<file path="config.mk">
export PLATFORM = asap7
export DESIGN_NAME = mc_ctrl_fsm
export DESIGN_NICKNAME = d
export VERILOG_FILES = /design/src/rtl/mc_ctrl_pkg.sv /design/src/rtl/mc_ctrl_decode.sv /design/src/rtl/mc_ctrl_fsm.sv
export SDC_FILE = /design/constraint.sdc
export NUM_CORES = 1
export LEC_CHECK = 0
export ABC_AREA = 1
export BUFFER_PORTS_ARGS = -buffer_cell BUFx2_ASAP7_75t_R
export CORE_MARGIN = 1
export CORE_UTILIZATION = 35
export CORNER = BC
export CTS_BUF_LIST = BUFx2_ASAP7_75t_R
export CTS_CLUSTER_DIAMETER = 5
export CTS_CLUSTER_SIZE = 10
export DETAILED_ROUTE_END_ITERATION = 10
export GPL_ROUTABILITY_DRIVEN = 0
export GPL_TIMING_DRIVEN = 0
export PLACE_DENSITY = 0.64
export SLEW_MARGIN = 30
export SYNTH_ARGS = -nofsm -noshare
export SYNTH_HDL_FRONTEND = slang
export SYNTH_SLANG_ARGS = --single-unit
</file>
<file path="constraint.sdc">
# times in ps, capacitances in fF
create_clock -name clk -period 640 [get_ports clk]
set_clock_uncertainty 20 [all_clocks]
set_input_delay 128 -clock clk [delete_from_list [all_inputs] [get_ports clk]]
set_output_delay 128 -clock clk [all_outputs]
set_load 5 [all_outputs]
</file>
<file path="src/rtl/mc_ctrl_pkg.sv">
// Shared constants for the multi-cycle MIPS control unit: FSM state encoding,
// instruction classes, opcode/funct codes, ALU op codes and datapath mux selects.
package mc_ctrl_pkg;

  typedef enum logic [2:0] {
    S_FETCH  = 3'd0,
    S_DECODE = 3'd1,
    S_EXEC   = 3'd2,
    S_MEM    = 3'd3,
    S_WB     = 3'd4,
    S_BRANCH = 3'd5,
    S_JUMP   = 3'd6
  } state_t;

  // Instruction class produced by the decoder; selects the path after DECODE.
  localparam logic [2:0] C_ALU     = 3'd0;
  localparam logic [2:0] C_LOAD    = 3'd1;
  localparam logic [2:0] C_STORE   = 3'd2;
  localparam logic [2:0] C_BRANCH  = 3'd3;
  localparam logic [2:0] C_JUMP    = 3'd4;
  localparam logic [2:0] C_ILLEGAL = 3'd7;

  // Opcodes (IR[31:26])
  localparam logic [5:0] OP_RTYPE = 6'b000000;
  localparam logic [5:0] OP_J     = 6'b000010;
  localparam logic [5:0] OP_JAL   = 6'b000011;
  localparam logic [5:0] OP_BEQ   = 6'b000100;
  localparam logic [5:0] OP_BNE   = 6'b000101;
  localparam logic [5:0] OP_ADDI  = 6'b001000;
  localparam logic [5:0] OP_SLTI  = 6'b001010;
  localparam logic [5:0] OP_ORI   = 6'b001101;
  localparam logic [5:0] OP_LUI   = 6'b001111;
  localparam logic [5:0] OP_LW    = 6'b100011;
  localparam logic [5:0] OP_SW    = 6'b101011;

  // R-type funct codes (IR[5:0])
  localparam logic [5:0] FN_SLL  = 6'b000000;
  localparam logic [5:0] FN_SRL  = 6'b000010;
  localparam logic [5:0] FN_SRA  = 6'b000011;
  localparam logic [5:0] FN_JR   = 6'b001000;
  localparam logic [5:0] FN_ADD  = 6'b100000;
  localparam logic [5:0] FN_ADDU = 6'b100001;
  localparam logic [5:0] FN_SUB  = 6'b100010;
  localparam logic [5:0] FN_SUBU = 6'b100011;
  localparam logic [5:0] FN_AND  = 6'b100100;
  localparam logic [5:0] FN_OR   = 6'b100101;
  localparam logic [5:0] FN_XOR  = 6'b100110;
  localparam logic [5:0] FN_NOR  = 6'b100111;
  localparam logic [5:0] FN_SLT  = 6'b101010;
  localparam logic [5:0] FN_SLTU = 6'b101011;

  // ALU op codes; zero-extended to the alu_ctrl port width.
  localparam logic [3:0] ALUOP_NOP  = 4'd0;
  localparam logic [3:0] ALUOP_ADD  = 4'd1;
  localparam logic [3:0] ALUOP_SUB  = 4'd2;
  localparam logic [3:0] ALUOP_AND  = 4'd3;
  localparam logic [3:0] ALUOP_OR   = 4'd4;
  localparam logic [3:0] ALUOP_XOR  = 4'd5;
  localparam logic [3:0] ALUOP_NOR  = 4'd6;
  localparam logic [3:0] ALUOP_SLT  = 4'd7;
  localparam logic [3:0] ALUOP_SLTU = 4'd8;
  localparam logic [3:0] ALUOP_SLL  = 4'd9;
  localparam logic [3:0] ALUOP_SRL  = 4'd10;
  localparam logic [3:0] ALUOP_SRA  = 4'd11;
  localparam logic [3:0] ALUOP_LUI  = 4'd12;
  localparam logic [3:0] ALUOP_ADDU = 4'd13;
  localparam logic [3:0] ALUOP_SUBU = 4'd14;

  // Immediate extension modes
  localparam logic [1:0] EXT_ZERO    = 2'd0;
  localparam logic [1:0] EXT_SIGNED  = 2'd1;
  localparam logic [1:0] EXT_HIGHPOS = 2'd2;

  // Datapath mux selects
  localparam logic [1:0] PC_SEQ     = 2'b00;
  localparam logic [1:0] PC_BRANCH  = 2'b01;
  localparam logic [1:0] PC_JUMP    = 2'b10;
  localparam logic [1:0] PC_JR      = 2'b11;
  localparam logic [1:0] RD_RT      = 2'b00;
  localparam logic [1:0] RD_RD      = 2'b01;
  localparam logic [1:0] RD_RA      = 2'b10;
  localparam logic [1:0] WB_ALU     = 2'b00;
  localparam logic [1:0] WB_MEM     = 2'b01;
  localparam logic [1:0] WB_PC      = 2'b10;
  localparam logic [1:0] SRCB_RT    = 2'b00;
  localparam logic [1:0] SRCB_IMM   = 2'b01;
  localparam logic [1:0] SRCB_SHAMT = 2'b10;

endpackage

</file>
<file path="src/rtl/mc_ctrl_decode.sv">
// Combinational instruction decoder: opcode/funct -> class plus the
// EXEC-phase datapath controls. Anything not listed decodes as illegal.
module mc_ctrl_decode
  import mc_ctrl_pkg::*;
#(
  parameter int ALUOP_W = 5
) (
  input  logic [5:0]         opcode,
  input  logic [5:0]         funct,
  output logic [2:0]         cls,
  output logic [ALUOP_W-1:0] alu_ctrl,
  output logic [1:0]         ext_op,
  output logic [1:0]         reg_dst,
  output logic [1:0]         alu_src_b,
  output logic               legal
);

  logic [3:0] aluop;

  // Classify the instruction and pick ALU op, extension and operand selects
  always_comb begin
    cls       = C_ILLEGAL;
    aluop     = ALUOP_NOP;
    ext_op    = EXT_ZERO;
    reg_dst   = RD_RT;
    alu_src_b = SRCB_RT;
    case (opcode)
      OP_RTYPE: begin
        cls     = C_ALU;
        reg_dst = RD_RD;
        case (funct)
          FN_ADD:  aluop = ALUOP_ADD;
          FN_ADDU: aluop = ALUOP_ADDU;
          FN_SUB:  aluop = ALUOP_SUB;
          FN_SUBU: aluop = ALUOP_SUBU;
          FN_AND:  aluop = ALUOP_AND;
          FN_OR:   aluop = ALUOP_OR;
          FN_XOR:  aluop = ALUOP_XOR;
          FN_NOR:  aluop = ALUOP_NOR;
          FN_SLT:  aluop = ALUOP_SLT;
          FN_SLTU: aluop = ALUOP_SLTU;
          FN_SLL:  begin aluop = ALUOP_SLL; alu_src_b = SRCB_SHAMT; end
          FN_SRL:  begin aluop = ALUOP_SRL; alu_src_b = SRCB_SHAMT; end
          FN_SRA:  begin aluop = ALUOP_SRA; alu_src_b = SRCB_SHAMT; end
          FN_JR:   cls = C_JUMP;
          default: cls = C_ILLEGAL;
        endcase
      end
      OP_ADDI: begin cls = C_ALU; aluop = ALUOP_ADD; ext_op = EXT_SIGNED;  alu_src_b = SRCB_IMM; end
      OP_SLTI: begin cls = C_ALU; aluop = ALUOP_SLT; ext_op = EXT_SIGNED;  alu_src_b = SRCB_IMM; end
      OP_ORI:  begin cls = C_ALU; aluop = ALUOP_OR;  ext_op = EXT_ZERO;    alu_src_b = SRCB_IMM; end
      OP_LUI:  begin cls = C_ALU; aluop = ALUOP_LUI; ext_op = EXT_HIGHPOS; alu_src_b = SRCB_IMM; end
      OP_LW:   begin cls = C_LOAD;  aluop = ALUOP_ADD; ext_op = EXT_SIGNED; alu_src_b = SRCB_IMM; end
      OP_SW:   begin cls = C_STORE; aluop = ALUOP_ADD; ext_op = EXT_SIGNED; alu_src_b = SRCB_IMM; end
      OP_BEQ, OP_BNE: begin cls = C_BRANCH; aluop = ALUOP_SUB; end
      OP_J, OP_JAL:   cls = C_JUMP;
      default:        cls = C_ILLEGAL;
    endcase
  end

  assign alu_ctrl = ALUOP_W'(aluop);
  assign legal    = (cls != C_ILLEGAL);

endmodule

</file>
<file path="src/rtl/mc_ctrl_fsm.sv">
// Multi-cycle MIPS control FSM. Sequences FETCH/DECODE/EXEC/MEM/WB (plus
// BRANCH and JUMP) over one shared memory port.
// Memory handshake: mem_req is held high for the whole FETCH or MEM state;
// an access completes in the cycle where mem_req=1 and mem_ready=1, and
// mem_ready is ignored whenever mem_req=0. A wait longer than MEM_TIMEOUT
// cycles aborts the access with a bus_err pulse and returns to FETCH.
module mc_ctrl_fsm
  import mc_ctrl_pkg::*;
#(
  parameter int ALUOP_W     = 5,
  parameter int MEM_TIMEOUT = 16,
  parameter int TO_W        = 5
) (
  input  logic               clk,
  input  logic               rst,
  input  logic [5:0]         opcode,
  input  logic [5:0]         funct,
  input  logic               zero,
  input  logic               mem_ready,
  output logic               mem_req,
  output logic               mem_we,
  output logic               pc_wr,
  output logic [1:0]         pc_src,
  output logic               ir_wr,
  output logic               reg_wr,
  output logic [1:0]         reg_dst,
  output logic [1:0]         wb_sel,
  output logic [1:0]         alu_src_b,
  output logic [1:0]         ext_op,
  output logic [ALUOP_W-1:0] alu_ctrl,
  output logic               illegal,
  output logic               bus_err
);

  state_t             state;
  state_t             state_nx;
  logic [TO_W-1:0]    wait_cnt;
  logic [2:0]         dec_cls;
  logic [ALUOP_W-1:0] dec_alu;
  logic [1:0]         dec_ext;
  logic [1:0]         dec_reg_dst;
  logic [1:0]         dec_srcb;
  logic               dec_legal;
  logic               mem_phase;
  logic               timeout;

  mc_ctrl_decode #(.ALUOP_W(ALUOP_W)) u_decode (
    .opcode    (opcode),
    .funct     (funct),
    .cls       (dec_cls),
    .alu_ctrl  (dec_alu),
    .ext_op    (dec_ext),
    .reg_dst   (dec_reg_dst),
    .alu_src_b (dec_srcb),
    .legal     (dec_legal)
  );

  assign mem_phase = (state == S_FETCH) || (state == S_MEM);
  // mem_ready in the final allowed cycle still completes the access.
  assign timeout   = mem_phase && !mem_ready && (MEM_TIMEOUT != 0) &&
                     (wait_cnt == TO_W'(MEM_TIMEOUT));

  // State register and memory-wait counter; the counter restarts on every
  // state change or abort. With MEM_TIMEOUT=0 it free-runs and is never compared.
  always_ff @(posedge clk) begin
    if (rst) begin
      state    <= S_FETCH;
      wait_cnt <= '0;
    end else begin
      state <= state_nx;
      if (!mem_phase || timeout || (state_nx != state)) wait_cnt <= '0;
      else                                              wait_cnt <= wait_cnt + 1'b1;
    end
  end

  // Next-state selection
  always_comb begin
    state_nx = state;
    case (state)
      S_FETCH:  if (mem_ready) state_nx = S_DECODE;
      S_DECODE: begin
        case (dec_cls)
          C_ALU, C_LOAD, C_STORE: state_nx = S_EXEC;
          C_BRANCH:               state_nx = S_BRANCH;
          C_JUMP:                 state_nx = S_JUMP;
          default:                state_nx = S_FETCH;
        endcase
      end
      S_EXEC:   state_nx = ((dec_cls == C_LOAD) || (dec_cls == C_STORE)) ? S_MEM : S_WB;
      S_MEM: begin
        if (mem_ready)    state_nx = (dec_cls == C_STORE) ? S_FETCH : S_WB;
        else if (timeout) state_nx = S_FETCH;
      end
      S_WB, S_BRANCH, S_JUMP: state_nx = S_FETCH;
      default:                state_nx = S_FETCH;
    endcase
  end

  // Per-state datapath strobes and selects; everything is quiet during rst
  always_comb begin
    mem_req   = 1'b0;
    mem_we    = 1'b0;
    pc_wr     = 1'b0;
    pc_src    = PC_SEQ;
    ir_wr     = 1'b0;
    reg_wr    = 1'b0;
    reg_dst   = RD_RT;
    wb_sel    = WB_ALU;
    alu_src_b = SRCB_RT;
    ext_op    = EXT_ZERO;
    alu_ctrl  = '0;
    illegal   = 1'b0;
    bus_err   = 1'b0;
    if (!rst) begin
      case (state)
        S_FETCH: begin
          mem_req = 1'b1;
          ir_wr   = mem_ready;
          pc_wr   = mem_ready;
          bus_err = timeout;
        end
        S_DECODE: illegal = !dec_legal;
        S_EXEC: begin
          alu_ctrl  = dec_alu;
          ext_op    = dec_ext;
          alu_src_b = dec_srcb;
        end
        S_MEM: begin
          mem_req = 1'b1;
          mem_we  = (dec_cls == C_STORE) && !timeout;
          bus_err = timeout;
        end
        S_WB: begin
          reg_wr  = 1'b1;
          reg_dst = dec_reg_dst;
          wb_sel  = (dec_cls == C_LOAD) ? WB_MEM : WB_ALU;
        end
        S_BRANCH: begin
          alu_ctrl = ALUOP_W'(ALUOP_SUB);
          if (((opcode == OP_BEQ) && zero) || ((opcode == OP_BNE) && !zero)) begin
            pc_wr  = 1'b1;
            pc_src = PC_BRANCH;
          end
        end
        S_JUMP: begin
          pc_wr = 1'b1;
          if (opcode == OP_RTYPE) begin
            pc_src = PC_JR;
          end else begin
            pc_src = PC_JUMP;
            if (opcode == OP_JAL) begin
              reg_wr  = 1'b1;
              reg_dst = RD_RA;
              wb_sel  = WB_PC;
            end
          end
        end
        default: ;
      endcase
    end
  end

endmodule
</file>
==> metrics.md <==
| Metric | Value |
|---|---|
| Synth Area per Inst | 0.105 um2 |
| Via density | 5.45 |
| Routed M2 length | 147 um |
| Vias in the first global route | 1387 |
| Sequence of cells on the critical path | BUFx2 -> INVx2 -> NAND2x1 -> NOR2x2 -> NOR2x1 -> NAND2x1 -> NOR2x1 -> NAND2x1 -> NAND2x1 -> INVx2 -> NOR2x2 -> BUFx2 |
| HP Class | flop to flop |
| # DRC | 0 |
| Critical Path Source Type | input port |
| ANT cells | 0 |
| M3 WL post-DR | 156 um |
| CTS buffer count | 3 |
| Rows | 27 |
| Post-CTS Setup Bufs | 0 |
| Most frequent cell on the critical path | NAND2x1 |
| Share of cells above drive strength 1 | 38.0% |
| Slew headroom | 85.0% |
| Pre-antenna DRT Iters | 4 |
| TNS Setup | 0 ps |
| Setup CP Type | input port to primary output |
| Largest net degree at the start of global routing | 9 |
| DRT antenna net count | 0 |
| CTS Sinks | 8 |
| Post-Syn Nets | 200 |
| WP data required | 492 ps |
| Number of setup violations in the final report | 0 |
| CTS tree | built |
| Total grt overflow | 0 |
| Core Area | 53.9 um2 |
| Synthesis-to-layout area growth | 22.1% |
| Kind of end point of the critical path | primary output |
| Die H | 9.44 um |
| Wire per inst | 1.25 um |
| Vias | 1499 |
| Fin nets | 239 |
| Iteration-0 DRC Markers | 9 |
| Register bit total from synthesis | 8 |
| CP Data Arrival Time | 299 ps |
| Post-cts sizing count | 0 |
| Post-synthesis sequential area ratio | 12.0% |
| Die area | 89.1 um2 |
| Gate Count Post-Synth | 184 |
| Crit path time final | 447 ps |
| Clk Latency, worst-skew pair | 27 ps |
| GRT Total Usage | 4.85% |
| Hold Buf Count CTS | 0 |
| Max incr delay on CP | 22 ps |
| Max Clk Rate | 2240 MHz |
| Power Total | 57.7 uW |
| Dpl hpwl | 307 um |
| Slew @ Worst Pin | 47.9 ps |
| Cell area after synthesis | 19.4 um2 |
| Routed Wire Length | 344 um |
| Final hold vios | 0 |
| Outcome | complete, no violations |
| Power per cell area | 2440 nW/um2 |
| WL M4 | 29 um |
| RSZ-0062 raised after global routing | no |
| Root buffer cell | BUFx2 |
| Synth warnings | 1 |
| Reg clk slew, reported paths | 11 ps |
| Peak fanout along the critical path | 4 |
| I/O pin count | 38 |
| Global-route wire length before repair | 576 um |
| Max-cap check violation count | 0 |
| Htree depth | 1 |
| Peak supply drop | 0.499 mV |
| Initial Utilization | 35.9% |
| Pleak | 0.0152 uW |
| Maximum clock path buffer count | 2 |
| Die Width | 9.44 um |
| Synth unique cells | 28 |
| Max stage delay cell, worst path | BUFx2 |
| Final Cycle Share | 69.8% |
| Port buffer count | 34 |
| Final number of max-transition violations | 0 |
layer usage:
| layer | vias up | global-route usage (%) | part of all wire (%) |
|---|---|---|---|
| M7 | - | 0 | 0 |
| M4 | 17 | 1.62 | 8.4 |
| M6 | 0 | 0 | 0 |
| M5 | 0 | 1.26 | 2.9 |
| M3 | 62 | 9.27 | 45 |
| M2 | 762 | 11.3 | 43 |
| M1 | 658 | - | - |
where the power goes:
group / switching, uW / internal [uW]
Sequential: 1.05 / 19.8
Combinational: 16.0 / 8.42
Clock: 6.15 / 6.27
per-stage QoR:
step | util [%] | std cells | hold slack (ps) | cell area, um2 | setup slack (ps)
global route | 43.8 | 275 | 36.1 | 23.6 | 186
floorplan | - | 184 | 30.9 | 19.4 | 226
finish | 43.8 | 275 | 34.0 | 23.6 | 193
detailed placement | 43.4 | 272 | 33.3 | 23.4 | 193
global placement | 43.4 | 272 | 33.4 | 23.4 | 193
CTS | 43.8 | 275 | 34.0 | 23.6 | 193
cell type report:
cell class | count | area [um2]
fillers | 305 | 30.3
multi-input cells | 137 | 14.8
repair buffers | 34 | 2.48
flip-flops and latches | 8 | 2.33
inverters | 32 | 1.57
well taps | 54 | 1.57
plain buffers | 6 | 0.583
clock buffers | 3 | 0.219
tie cells | 1 | 0.0437
cells in the final DEF, fill, tap and decap left out, types with 2 or more instances in the layout:
cell type	netlist	layout
AND3x1	9	9
NAND2x1	23	23
BUFx2	4	41
BUFx6f	2	2
OAI21x1	9	9
NOR2x2	7	7
OA21x2	4	4
XNOR2x2	2	2
OR3x1	2	2
AND4x1	2	2
NOR3x1	3	3
INVx1	21	21
AO21x1	6	6
INVx2	10	10
AND2x2	7	7
NOR2x1	28	28
NAND2x2	6	6
NAND3x1	5	5
AOI21x1	13	13
DFFHQNx1	8	8
OR4x1	6	6
critical path: cells and delay by family:
| kind | cells | cell delay [ps] |
|---|---|---|
| buffers and inverters | 4 | 64 |
| AND/OR/NAND/NOR | 8 | 103 |
state kept, by name, indices dropped and copies added (netlist names):
signal	flops
state	3
wait_cnt	5
synth_stat cells:
| cell type | instances | area (um2) |
|---|---|---|
| BUFx6f | 2 | 0.292 |
| NOR3x2 | 1 | 0.292 |
| OA21x2 | 4 | 0.408 |
| INVx1 | 21 | 0.919 |
| OAI21x1 | 9 | 1.05 |
| TIELOx1 | 1 | 0.0437 |
| AO21x1 | 6 | 0.525 |
| AND4x1 | 2 | 0.204 |
| OR4x1 | 6 | 0.612 |
| XNOR2x2 | 2 | 0.321 |
| NAND2x2 | 6 | 0.875 |
| AND2x2 | 7 | 0.612 |
| NAND3x1 | 5 | 0.802 |
| NOR2x1 | 28 | 2.45 |
| OA211x2 | 1 | 0.117 |
| AND3x1 | 9 | 0.787 |
| AND5x1 | 1 | 0.117 |
| NAND3x2 | 1 | 0.292 |
| BUFx2 | 4 | 0.292 |
| NOR3x1 | 3 | 0.481 |
| XOR2x2 | 1 | 0.160 |
| NOR2x2 | 7 | 1.02 |
| AOI21x1 | 13 | 1.52 |
| NAND2x1 | 23 | 2.01 |
| INVx3 | 1 | 0.0729 |
| INVx2 | 10 | 0.583 |
| OR3x1 | 2 | 0.175 |
| DFFHQNx1 | 8 | 2.33 |
worst paths after layout:
check	startpoint	to	slack, ps	cells past startpoint
min	wait_cnt[0]	wait_cnt[0]	34	2
max	opcode[2]	illegal	193	12
max reg2reg	state[0]	wait_cnt[0]	432	9
min reg2reg	wait_cnt[0]	wait_cnt[0]	34	2
cells by family after synthesis:
group                     share of synthesized area, %
AOI/OAI and AO/OA                                 18.7
xor gates and xnor gates                          2.48
buffers and inverters                             11.1
DFF                                               12.0
other                                            0.226
and+or+nand+nor                                   55.4
(Power assumes the default switching activity.)
